===== config.mk =====
export PLATFORM = ihp-sg13g2
export DESIGN_NAME = crc_encoder
export DESIGN_NICKNAME = d
export VERILOG_FILES = /design/src/rtl/crc_pkg.sv /design/src/rtl/crc_lfsr_step.sv /design/src/rtl/crc_encoder.sv
export SDC_FILE = /design/constraint.sdc
export NUM_CORES = 1
export LEC_CHECK = 0
export ABC_CLOCK_PERIOD_IN_PS = 2590
export BUFFER_PORTS_ARGS = -buffer_cell sg13g2_buf_2
export CAP_MARGIN = 20
export CORE_ASPECT_RATIO = 0.9
export CORE_MARGIN = 17
export CORE_UTILIZATION = 50
export CTS_CLUSTER_SIZE = 4
export DETAILED_ROUTE_END_ITERATION = 8
export GPL_ROUTABILITY_DRIVEN = 0
export GPL_TIMING_DRIVEN = 0
export PLACE_DENSITY = 0.77
export SLEW_MARGIN = 20
export SYNTH_ARGS = -nofsm -noshare
export SYNTH_HDL_FRONTEND = slang
export SYNTH_SLANG_ARGS = --single-unit

===== constraint.sdc =====
create_clock -name clk -period 2.59 [get_ports clk]
set_clock_uncertainty 0.2 [all_clocks]
set_input_delay 0.1295 -clock clk [delete_from_list [all_inputs] [get_ports clk]]
set_output_delay 0.1295 -clock clk [all_outputs]
set_load 0.01 [all_outputs]

===== src/rtl/crc_pkg.sv =====
// crc_pkg: shared constants and types for the CRC-16/XMODEM encode path and
// its receive-side checker.
//   DATA_W / CRC_W     : data word and CRC widths; a codeword is {data, crc}
//   CRC_POLY / CRC_INIT: generator polynomial (x^16 implicit) and LFSR seed
//   state_t            : encoder FSM states
//   codeword_t         : full codeword vector
package crc_pkg;

    localparam int DATA_W = 16;
    localparam int CRC_W  = 16;
    localparam int CW_W   = DATA_W + CRC_W;
    localparam int CNT_W  = 5;

    localparam logic [CRC_W-1:0] CRC_POLY = 16'h1021;
    localparam logic [CRC_W-1:0] CRC_INIT = 16'h0000;

    typedef enum logic [1:0] {
        IDLE  = 2'd0,
        SHIFT = 2'd1,
        DONE  = 2'd2
    } state_t;

    typedef logic [CW_W-1:0] codeword_t;

endpackage


===== src/rtl/crc_lfsr_step.sv =====
// crc_lfsr_step: combinational single-bit CRC LFSR update (MSB first, no
// reflection). Shared with the receive-side checker so both ends use
// identical polynomial logic.
//   crc_in  : current LFSR contents
//   bit_in  : next message bit
//   poly    : generator polynomial without the implicit top term
//   crc_out : LFSR contents after absorbing bit_in
module crc_lfsr_step
    import crc_pkg::*;
#(
    parameter int W = CRC_W
) (
    input  logic [W-1:0] crc_in,
    input  logic         bit_in,
    input  logic [W-1:0] poly,
    output logic [W-1:0] crc_out
);

    logic fb;

    assign fb      = crc_in[W-1] ^ bit_in;
    assign crc_out = {crc_in[W-2:0], 1'b0} ^ (fb ? poly : '0);

endmodule


===== src/rtl/crc_encoder.sv =====
// crc_encoder: accepts a 16-bit data word, runs it MSB first through a
// bit-serial CRC LFSR (one bit per clock) and presents the codeword
// {data, crc} ^ errMask. The mask lets the correction path be exercised with
// controlled bit errors.
//   clk, rst  : clock (rising edge), asynchronous active-high reset
//   dInValid  : input word valid
//   dIn       : data word, sampled only at the acceptance edge
//   errMask   : codeword XOR mask, sampled together with dIn
//   dInReady  : high only while idle
//   cwValid   : codeword valid (driven from state only)
//   cw        : registered codeword, held stable while cwReady is low
//   cwReady   : downstream accepts the codeword
//   busy      : a word is in flight (SHIFT or DONE)
//
// Handshake: a transfer happens on a rising edge where valid and ready are
// both high; valid, once raised, stays high with stable data until that
// transfer, and never depends combinationally on ready.
module crc_encoder
    import crc_pkg::*;
#(
    parameter logic [CRC_W-1:0] POLY = CRC_POLY,
    parameter logic [CRC_W-1:0] INIT = CRC_INIT
) (
    input  logic                   clk,
    input  logic                   rst,
    input  logic                   dInValid,
    input  logic [DATA_W-1:0]      dIn,
    input  logic [DATA_W+CRC_W-1:0] errMask,
    output logic                   dInReady,
    output logic                   cwValid,
    output logic [DATA_W+CRC_W-1:0] cw,
    input  logic                   cwReady,
    output logic                   busy
);

    state_t              state;
    state_t              state_next;

    logic [DATA_W-1:0]   data_q;
    logic [DATA_W-1:0]   sh_q;
    codeword_t           mask_q;
    codeword_t           cw_q;
    logic [CRC_W-1:0]    crc_q;
    logic [CRC_W-1:0]    crc_next;
    logic [CNT_W-1:0]    cnt_q;

    logic                accept;
    logic                last_bit;

    assign accept   = (state == IDLE) && dInValid;
    assign last_bit = (state == SHIFT) && (cnt_q == CNT_W'(DATA_W - 1));

    crc_lfsr_step #(
        .W (CRC_W)
    ) u_step (
        .crc_in  (crc_q),
        .bit_in  (sh_q[DATA_W-1]),
        .poly    (POLY),
        .crc_out (crc_next)
    );

    // State register
    always_ff @(posedge clk or posedge rst) begin
        if (rst) begin
            state <= IDLE;
        end else begin
            state <= state_next;
        end
    end

    // Next-state logic
    always_comb begin
        state_next = state;
        case (state)
            IDLE:    if (accept)   state_next = SHIFT;
            SHIFT:   if (last_bit) state_next = DONE;
            DONE:    if (cwReady)  state_next = IDLE;
            default: state_next = IDLE;
        endcase
    end

    // Datapath: load on acceptance, shift one bit per SHIFT cycle, capture
    // the codeword on the final bit using the combinational next CRC so the
    // result is ready in the same edge that enters DONE.
    always_ff @(posedge clk or posedge rst) begin
        if (rst) begin
            data_q <= '0;
            sh_q   <= '0;
            mask_q <= '0;
            crc_q  <= '0;
            cnt_q  <= '0;
            cw_q   <= '0;
        end else if (accept) begin
            data_q <= dIn;
            sh_q   <= dIn;
            mask_q <= errMask;
            crc_q  <= INIT;
            cnt_q  <= '0;
        end else if (state == SHIFT) begin
            crc_q <= crc_next;
            sh_q  <= sh_q << 1;
            cnt_q <= cnt_q + CNT_W'(1);
            if (last_bit) begin
                cw_q <= {data_q, crc_next} ^ mask_q;
            end
        end
    end

    assign dInReady = (state == IDLE);
    assign busy     = (state != IDLE);
    assign cwValid  = (state == DONE);
    assign cw       = cw_q;

endmodule


==> results.json, run 1 <==
{
  "postLayoutCoreUtil": 0.7085,
  "routed_wl_um": 18870,
  "synthCells": 416,
  "worst_ep_arrival_time_ns": 1.77,
  "tapcell.inserted": 0,
  "die_ar_um2": 28380,
  "vias_cell": 6.002,
  "globalRoutemetal3Util": 0.1388,
  "timing.reg2reg.worst_path_depth": 9,
  "layout.area.seq_um2": 5830,
  "cts_made_buffers": 49,
  "grt_total_ovfl": 0,
  "cp_num_cells": 9,
  "vias": 3907,
  "ctsRootBufferMaster": "buf_8",
  "critical_path_class": "reg -> reg",
  "multi_input_area_um2": 2771,
  "slew-limit-headroom": 0.8906,
  "detailedRoute.firstPassIterationCount": 4,
  "cts_htree_levels": 5,
  "netlist-cell-type-count": 21,
  "final-max-slew-violation-count": 0,
  "postSynthNetCount": 468,
  "floorplan.die.height_um": 161.5,
  "drt_iter0_drc": 297,
  "timing.final.crit_share": 0.6747,
  "dp.final_hpwl_um": 12760,
  "hold_viol": 0,
  "endpoint": "sh_q[4]$_DFFE_PP0P_",
  "cap_viol_max_count": 0,
  "min_period_ns": 1.747,
  "clk-insertion-delay-late_ns": 0.37,
  "final_layout_size_suffix_gt1_frac": 0.2381,
  "worst_path_cell_trace": "nor2_2 > nand2_1 > buf_2 > buf_1 > nand2_2 > buf_1 > buf_2 > buf_1 > o21ai_1",
  "num-nets-final": 696,
  "drc_errors": 0,
  "post_cts_resized": 0,
  "gr-usage-metal4": 0.001923,
  "setup_viol": 0,
  "yosys-top-cells-count": "119 x dfrbpq_1, 48 x mux2_1, 36 x xnor2_1",
  "synth_largest_type_area_fraction": 0.6454,
  "worst_path_cell_with_the_longest_stage_delay": "buf_1",
  "grtUsageTotal": 0.09344,
  "critical_path.max_stage_delay_ns": 0.23,
  "clkTransAtPathRegs_ns": 0.02,
  "grt_pass1_vias": 4274,
  "power.static_leakage_uw": 0.4517,
  "ys_seq_elements": 119,
  "buffer_ports.inserted": 86,
  "critPathCaptureType": "register",
  "cp_common_cell": "buf_1",
  "post-synth-top-area-cell": "dfrbpq_1",
  "outcome": "complete, but fails checks",
  "tightestPinTransition_ns": 0.2743,
  "synth_top_cells_by_area": "dfrbpq_1 65%, mux2_1 9.6%, xnor2_1 5.8%",
  "power.density_nw_per_um2": 661.8,
  "reg2reg_from": "state[0]$_DFFE_PP0P_",
  "rsz_0062_raised_after_global_routing": "false",
  "worstSetupStartpointType": "register",
  "grt_busiest_layer": "Metal2",
  "critPathTopFamily": "buffers and inverters",
  "critical_path_peak_fanout": 8,
  "antennaDiodeCount": 0,
  "cp.buffers_inverters": 5,
  "core-area_um2": 17600,
  "post-route-cell-area_um2": 12470,
  "seq_area_frac_synth": 0.6454,
  "place_area_um2": 10120,
  "placementRows": 33,
  "syn-mean-instance-area_um2": 21.72,
  "drv_fanout": 1,
  "yosysWarningCount": 1,
  "mappedNetlistArea_um2": 9034,
  "cts_num_sinks": 119,
  "syn_to_final_growth_pct": 38.06,
  "grt_first_pass_wirelength_um": 29950,
  "synth_flop_cell": "dfrbpq_1",
  "setup.worst_path.start": "state[0]$_DFFE_PP0P_",
  "initial_core_util": 0.5132,
  "power.ir.vdd_worst_uv": 4446,
  "floorplan.die.width_um": 175.7,
  "max_freq_mhz": 572.3,
  "required_ns": 2.61,
  "detail-route-antenna-nets": 0,
  "synthMostInstantiatedCell": "dfrbpq_1",
  "holdCritPathClass": "in -> reg",
  "r2r_slack_ns": 0.84,
  "pin_count": 87,
  "fillCellCount": 697,
  "clockBufferDepth": 3,
  "grt_metal2_use": 0.2462,
  "wl_per_cell_um": 28.99,
  "violated_checks": "fanout limit",
  "reg2reg_to": "sh_q[4]$_DFFE_PP0P_",
  "tritoncts": "built",
  "largest_net_degree_at_the_start_of_global_routing": 17,
  "antenna_violations_before_repair": 0
}
-- worst min path at each step --
stage,start,to,cells after the start
final,dInValid,mask_q[16]$_DFFE_PP0P_,5
after global routing,dInValid,mask_q[16]$_DFFE_PP0P_,5
after CTS,dInValid,mask_q[16]$_DFFE_PP0P_,5
after detailed placement,cw[17]$_DFFE_PP0P_,cw[17]$_DFFE_PP0P_,2
after global placement,crc_q[4]$_DFFE_PP0P_,crc_q[4]$_DFFE_PP0P_,2
after floorplan,dIn[0],data_q[0]$_DFFE_PP0P_,2
-- cells in the final DEF, fill, tap and decap left out, types with 18 or more instances in the layout --
cell type	n
buf_2	100
o21ai_1	33
nand3_1	18
inv_1	43
dfrbpq_1	119
mux2_1	48
dlygate4sd3_1	49
xnor2_1	36
buf_8	36
buf_1	49
nor2_1	34
a21oi_1	33
-- sequential cells by signal, indices dropped and copies added, names as in the netlist --
name / count
sh_q: 16
mask_q: 32
state: 2
cnt_q: 5
crc_q: 16
cw: 32
data_q: 16
-- worst register-to-register path: stages, from the launching register on --
cell      delay, ns
dfrbpq_1       0.20
nor2_2         0.10
nand2_1        0.06
buf_2          0.09
buf_1          0.17
nand2_2        0.08
buf_1          0.20
buf_2          0.16
buf_1          0.23
o21ai_1        0.13
-- metal layers --
layer	part of all wire	routed length, µm	vias to the layer above
Metal5	0	0	-
Metal2	0.54	10280	1823
Metal4	0.036	684	0
Metal1	-	-	1972
Metal3	0.42	7906	112
-- power by group --
part	internal, µW	switching, µW
clock network	1840	720
logic	852	803
registers	3680	365
total	6370	1890
-- cell families (layout without fill, tap and decap cells) --
family          Yosys count  count (layout)  share of synthesized area
compound gates           83              83                    0.08690
mux                      48              48                    0.09641
buf+inv                  58             293                    0.04800
xor+xnor                 37              37                    0.05945
flops                   119             119                     0.6454
simple gates             71              71                    0.06387
-- cell type report --
| class | count | area share |
|---|---|---|
| Multi-Input combinational cell | 239 | 0.2221 |
| Timing Repair Buffer | 177 | 0.1511 |
| Sequential cell | 119 | 0.4674 |
| Clock inverter | 9 | 0.003928 |
| Clock buffer | 49 | 0.1206 |
| Buffer | 24 | 0.01993 |
| Inverter | 34 | 0.01484 |
-- per-stage QoR --
stage / total power [µW] / cells / TNS, ns / setup WS (ns) / hold slack (ns)
after floorplan: 5029 / 416 / 0 / 0.01386 / 0.03816
after global placement: 5470 / 502 / -78.61 / -0.6794 / 0.08777
after detailed placement: 5590 / 544 / 0 / 0.9009 / 0.09419
after CTS: 8229 / 651 / 0 / 0.8533 / 0.002937
after global routing: 8604 / 651 / 0 / 0.7139 / 0.01508
final: 8255 / 651 / 0 / 0.8426 / 0.01227
-- repair_timing --
item | 4_1_cts | 5_1_grt
hold buffers | 49 | 0
hold endpoints to repair | 65 | 0
setup buffers | 0 | 0
(Power assumes the default switching activity.)
==> run 2, diff against run 1 <==
--- a/config.mk
+++ b/config.mk
@@ -5,7 +5,7 @@
 export SDC_FILE = /design/constraint.sdc
 export NUM_CORES = 1
 export LEC_CHECK = 0
-export ABC_CLOCK_PERIOD_IN_PS = 2590
+export ABC_CLOCK_PERIOD_IN_PS = 1620
 export BUFFER_PORTS_ARGS = -buffer_cell sg13g2_buf_2
 export CAP_MARGIN = 20
 export CORE_ASPECT_RATIO = 0.9
@@ -15,7 +15,7 @@
 export DETAILED_ROUTE_END_ITERATION = 8
 export GPL_ROUTABILITY_DRIVEN = 0
 export GPL_TIMING_DRIVEN = 0
-export PLACE_DENSITY = 0.77
+export PLACE_DENSITY = 0.74
 export SLEW_MARGIN = 20
 export SYNTH_ARGS = -nofsm -noshare
 export SYNTH_HDL_FRONTEND = slang
==> constraint.sdc (replaced) <==
create_clock -name clk -period 1.62 [get_ports clk]
set_clock_uncertainty 0.2 [all_clocks]
set_input_delay 0.081 -clock clk [delete_from_list [all_inputs] [get_ports clk]]
set_output_delay 0.081 -clock clk [all_outputs]
set_load 0.01 [all_outputs]
==> results.json, run 2 (same netlist as run 1, synthesis figures left out) <==
{
  "outcome": "complete, but fails checks",
  "violated_checks": "fanout limit",
  "slew-limit-headroom": 0.8752,
  "placementRows": 33,
  "critical_path_class": "reg -> reg",
  "final_layout_size_suffix_gt1_frac": 0.2496,
  "floorplan.die.height_um": 161.5,
  "worst_slack_ns": 0.08245,
  "vias": 3878,
  "cts_num_sinks": 119,
  "core-area_um2": 17600,
  "ctsRootBufferMaster": "buf_8",
  "pin_count": 87,
  "grt_pass1_vias": 4270,
  "routed_wl_um": 18560,
  "place_area_um2": 10130,
  "dp_worst_setup_slack_ns": -0.06672,
  "power.ir.vdd_worst_uv": 8816,
  "power.static_leakage_uw": 0.4470,
  "grt_first_pass_wirelength_um": 29150,
  "drc_errors": 0,
  "most-common-layout-cells": "119 x dfrbpq_1, 107 x buf_2, 52 x dlygate4sd3_1",
  "post-route-cell-area_um2": 12560,
  "setup_viol": 0,
  "required_ns": 1.63,
  "clk-insertion-delay-late_ns": 0.36,
  "tapcell.inserted": 0,
  "cts_htree_levels": 5,
  "dp.final_hpwl_um": 12610,
  "detail-route-antenna-nets": 0,
  "postLayoutCoreUtil": 0.7138,
  "power.density_nw_per_um2": 1054,
  "syn_to_final_growth_pct": 39.08,
  "most_common_cell_after_layout_fill_and_taps_aside": "dfrbpq_1",
  "initial_core_util": 0.5132,
  "wl_per_cell_um": 28.25,
  "antenna_violations_before_repair": 0,
  "detailedRoute.firstPassIterationCount": 4,
  "clockBufferDepth": 3,
  "largest_net_degree_at_the_start_of_global_routing": 17,
  "grt_total_ovfl": 0,
  "critPathCaptureType": "register",
  "worstSetupStartpointType": "register",
  "antennaDiodeCount": 0,
  "floorplan.die.width_um": 175.7,
  "worst_ep_arrival_time_ns": 1.55,
  "cap_viol_max_count": 0,
  "hold_viol": 0,
  "grtUsageTotal": 0.08989,
  "drt_iter0_drc": 254,
  "r2r_slack_ns": 0.08,
  "tritoncts": "built",
  "cts_made_buffers": 49,
  "max_freq_mhz": 650.4,
  "tightestPinTransition_ns": 0.3130,
  "min_period_ns": 1.538,
  "vias_cell": 5.903,
  "num-nets-final": 702,
  "holdCritPathClass": "in -> async",
  "die_ar_um2": 28380,
  "final-max-slew-violation-count": 0,
  "drv_fanout": 1,
  "timing.final.crit_share": 0.9491,
  "buffer_ports.inserted": 86,
  "clkTransAtPathRegs_ns": 0.02,
  "critical_path_peak_fanout": 8
}
## run 2: where the power goes
group / internal (µW) / total (µW) / switching [µW]
Sequential: 5880 / 6450 / 573
Clock: 2940 / 4110 / 1170
Combinational: 1410 / 2690 / 1280
## run 2: final cells by class
class                           instances  area (µm²)
Sequential cell                       119        5830
Buffer                                 24       248.6
Inverter                               34       186.9
Clock inverter                          9       48.99
Timing Repair Buffer                  183        1976
Fill cell                             684        5039
Clock buffer                           49        1504
Multi-Input combinational cell        239        2771
## run 2: through the flow
stage / TNS [ns] / hold WS [ns] / std cells / total power [µW]
floorplan: 0 / -0.01034 / 416 / 8022
global placement: -36.84 / 0.07225 / 502 / 8721
detailed placement: -1.277 / 0.07323 / 545 / 8923
CTS: 0 / 0.02310 / 655 / 13180
global route: -0.02161 / 0.05260 / 657 / 13800
finish: 0 / 0.03360 / 657 / 13250
## run 2: final timing paths
path,start,depth (start not counted),endpoint
max,state[0]$_DFFE_PP0P_,9,sh_q[8]$_DFFE_PP0P_
max in group asynchronous,rst,7,data_q[2]$_DFFE_PP0P_
max reg2reg,state[0]$_DFFE_PP0P_,9,sh_q[8]$_DFFE_PP0P_
min reg2reg,cw[20]$_DFFE_PP0P_,2,cw[20]$_DFFE_PP0P_
min in group clk,errMask[3],3,mask_q[3]$_DFFE_PP0P_
min,rst,4,mask_q[7]$_DFFE_PP0P_
## run 2: what timing repair did
action                                 4_1_cts  5_1_grt
endpoints found under the hold margin       66        0
gates resized for setup                      4        5
pin swaps                                    0        1
setup buffers                                0        2
hold buffers                                52        0
setup endpoints to repair                   38       65
## run 2: critical path, cell delays in order (launching register included)
cell and delay (ns):
dfrbpq_1 0.21, nor2_2 0.07, nand2_1 0.05, buf_2 0.10, buf_2 0.15, nand2_2 0.08
buf_2 0.13, buf_2 0.11, buf_2 0.13, o21ai_1 0.15
## run 2: routing by layer
layer	track usage	vias up	wire (µm)
Metal5	0	-	4
Metal4	0	2	374
Metal1	-	1967	-
Metal2	0.2354	1827	10290
Metal3	0.1360	82	7891
==> run 3, diff against run 2 <==
==> constraint.sdc (replaced) <==
create_clock -name clk -period 1.62 [get_ports clk]
set_clock_uncertainty 0.2 [all_clocks]
set_input_delay 0.405 -clock clk [delete_from_list [all_inputs] [get_ports clk]]
set_output_delay 0.405 -clock clk [all_outputs]
set_load 0.01 [all_outputs]
==> results.json, run 3 (same netlist as run 1, synthesis figures left out) <==
{
  "power.static_leakage_uw": 0.4717,
  "violated_checks": "fanout limit",
  "buffer_ports.inserted": 86,
  "placementRows": 33,
  "floorplan.die.width_um": 175.7,
  "hold_path_depth": 3,
  "cts_made_buffers": 49,
  "core-area_um2": 17600,
  "rsz_0062_raised_after_global_routing": "false",
  "final-max-slew-violation-count": 0,
  "tightestPinTransition_ns": 0.3338,
  "final_layout_size_suffix_gt1_frac": 0.2736,
  "tritoncts": "built",
  "worst_path_cell_trace": "nor2_2 > nand2_1 > buf_2 > buf_2 > buf_2 > buf_1 > mux2_1",
  "worst_ep_arrival_time_ns": 1.54,
  "cp.buffers_inverters": 4,
  "dpl.cell_count": 545,
  "grt_pass1_vias": 3966,
  "swShare": 0.2262,
  "reg2reg_from": "state[0]$_DFFE_PP0P_",
  "setup_viol": 0,
  "cts_num_sinks": 119,
  "post_cts_resized": 2,
  "timing.final.crit_share": 0.9264,
  "post-route-cell-area_um2": 11710,
  "critPathCaptureType": "register",
  "critPathTopFamily": "buffers and inverters",
  "antenna_violations_before_repair": 0,
  "worst_slack_ns": 0.1192,
  "tapcell.inserted": 0,
  "drt_iter0_drc": 183,
  "share_of_power_burned_in_registers": 0.493,
  "die_ar_um2": 28380,
  "grt_first_pass_wirelength_um": 27670,
  "timing.hold.worst_endpoint": "data_q[0]$_DFFE_PP0P_",
  "switchingPower_uw": 2961,
  "power.density_nw_per_um2": 1118,
  "most_common_cell_after_layout_fill_and_taps_aside": "dfrbpq_1",
  "dp.final_hpwl_um": 12770,
  "drc_errors": 0,
  "wl_per_cell_um": 29.44,
  "slew-limit-headroom": 0.8669,
  "critical_path.max_stage_delay_ns": 0.25,
  "reg2reg_to": "mask_q[30]$_DFFE_PP0P_",
  "grtUsageTotal": 0.08651,
  "combinationalPowerShare": 0.195,
  "critical_path_peak_fanout": 8,
  "worst_path_cell_with_the_longest_stage_delay": "buf_1",
  "timing.hold.worst.start": "dIn[0]",
  "antennaDiodeCount": 0,
  "share_of_power_burned_in_the_clock_network": 0.313,
  "dp_worst_setup_slack_ns": -0.1862,
  "critical_path_class": "reg -> reg",
  "intPower_uw": 10130,
  "floorplan.die.height_um": 161.5,
  "timing.reg2reg.worst_path_depth": 7,
  "required_ns": 1.66,
  "post_cts.repair.setup_buffers": 0,
  "fin_cells": 603,
  "place_area_um2": 10130,
  "ctsRootBufferMaster": "buf_8",
  "syn_to_final_growth_pct": 29.58,
  "clkTransAtPathRegs_ns": 0.02,
  "detailedRoute.firstPassIterationCount": 4,
  "outcome": "complete, but fails checks",
  "cap_viol_max_count": 0,
  "holdCritPathClass": "in -> reg",
  "drv_fanout": 1,
  "r2r_slack_ns": 0.12,
  "initial_core_util": 0.5132,
  "min_period_ns": 1.501,
  "pin_count": 87,
  "hold_viol": 0,
  "routed_wl_um": 17750,
  "setup_total_negative_slack_ns": 0,
  "detail-route-antenna-nets": 0,
  "cp_common_cell": "buf_2",
  "power.ir.vdd_worst_uv": 5667,
  "num-nets-final": 648,
  "max_freq_mhz": 666.3,
  "vias_cell": 6.027,
  "vias": 3634,
  "clockBufferDepth": 3,
  "grt_total_ovfl": 0,
  "clk-insertion-delay-late_ns": 0.36,
  "holdBufCountCts": 0,
  "largest_net_degree_at_the_start_of_global_routing": 17,
  "worstSetupStartpointType": "register",
  "most-common-layout-cells": "119 x dfrbpq_1, 108 x buf_2, 48 x mux2_1",
  "cts_htree_levels": 5
}
run 3: routing by layer:
| layer | up-vias | track usage | routed length [µm] |
|---|---|---|---|
| Metal1 | 1881 | - | - |
| Metal2 | 1696 | 0.2269 | 9914 |
| Metal3 | 57 | 0.1299 | 7610 |
| Metal4 | 0 | 0.0009615 | 228 |
| Metal5 | - | 0 | 0 |
run 3: worst max path at each step:
stage / from / cells after the start / slack, ns / to
after floorplan: rst / 1 / 0.29 / cnt_q[0]$_DFFE_PP0P_
after global placement: rst / 2 / 0.006 / mask_q[13]$_DFFE_PP0P_
after detailed placement: dInValid / 9 / -0.19 / sh_q[1]$_DFFE_PP0P_
after CTS: state[1]$_DFFE_PP0P_ / 9 / 0.02 / cw[7]$_DFFE_PP0P_
after global routing: state[0]$_DFFE_PP0P_ / 7 / 0.03 / mask_q[25]$_DFFE_PP0P_
final: state[0]$_DFFE_PP0P_ / 7 / 0.12 / mask_q[30]$_DFFE_PP0P_
run 3: worst register-to-register path, stage delays in order, from the launching register on:
cell and delay [ns]:
dfrbpq_1 0.21, nor2_2 0.07, nand2_1 0.04, buf_2 0.10, buf_2 0.15, buf_2 0.13, buf_1 0.25, mux2_1 0.23
run 3: area by class of cell:
type	instances	area [µm²]
Fill cell	796	5897
Multi-Input combinational cell	239	2771
Timing Repair Buffer	129	1114
Clock inverter	9	48.99
Buffer	24	248.6
Sequential cell	119	5830
Clock buffer	49	1504
Inverter	34	190.5
run 3: through the flow:
stage | util | hold slack (ns) | total power (µW)
floorplan | - | 0.07667 | 8015
global placement | 0.5578 | 0.08734 | 8711
detailed placement | 0.5756 | 0.08991 | 8931
CTS | 0.6640 | 0.02540 | 13090
global route | 0.6650 | 0.01254 | 13630
finish | 0.6650 | 0.03108 | 13090
run 3: power groups by stage:
stage,registers [µW],clock network [µW],logic (µW)
final,6450,4090,2550
after global routing,6550,4270,2810
after CTS,6450,4100,2550
after detailed placement,6460,0,2470
after global placement,6420,0,2300
after floorplan,6390,0,1630
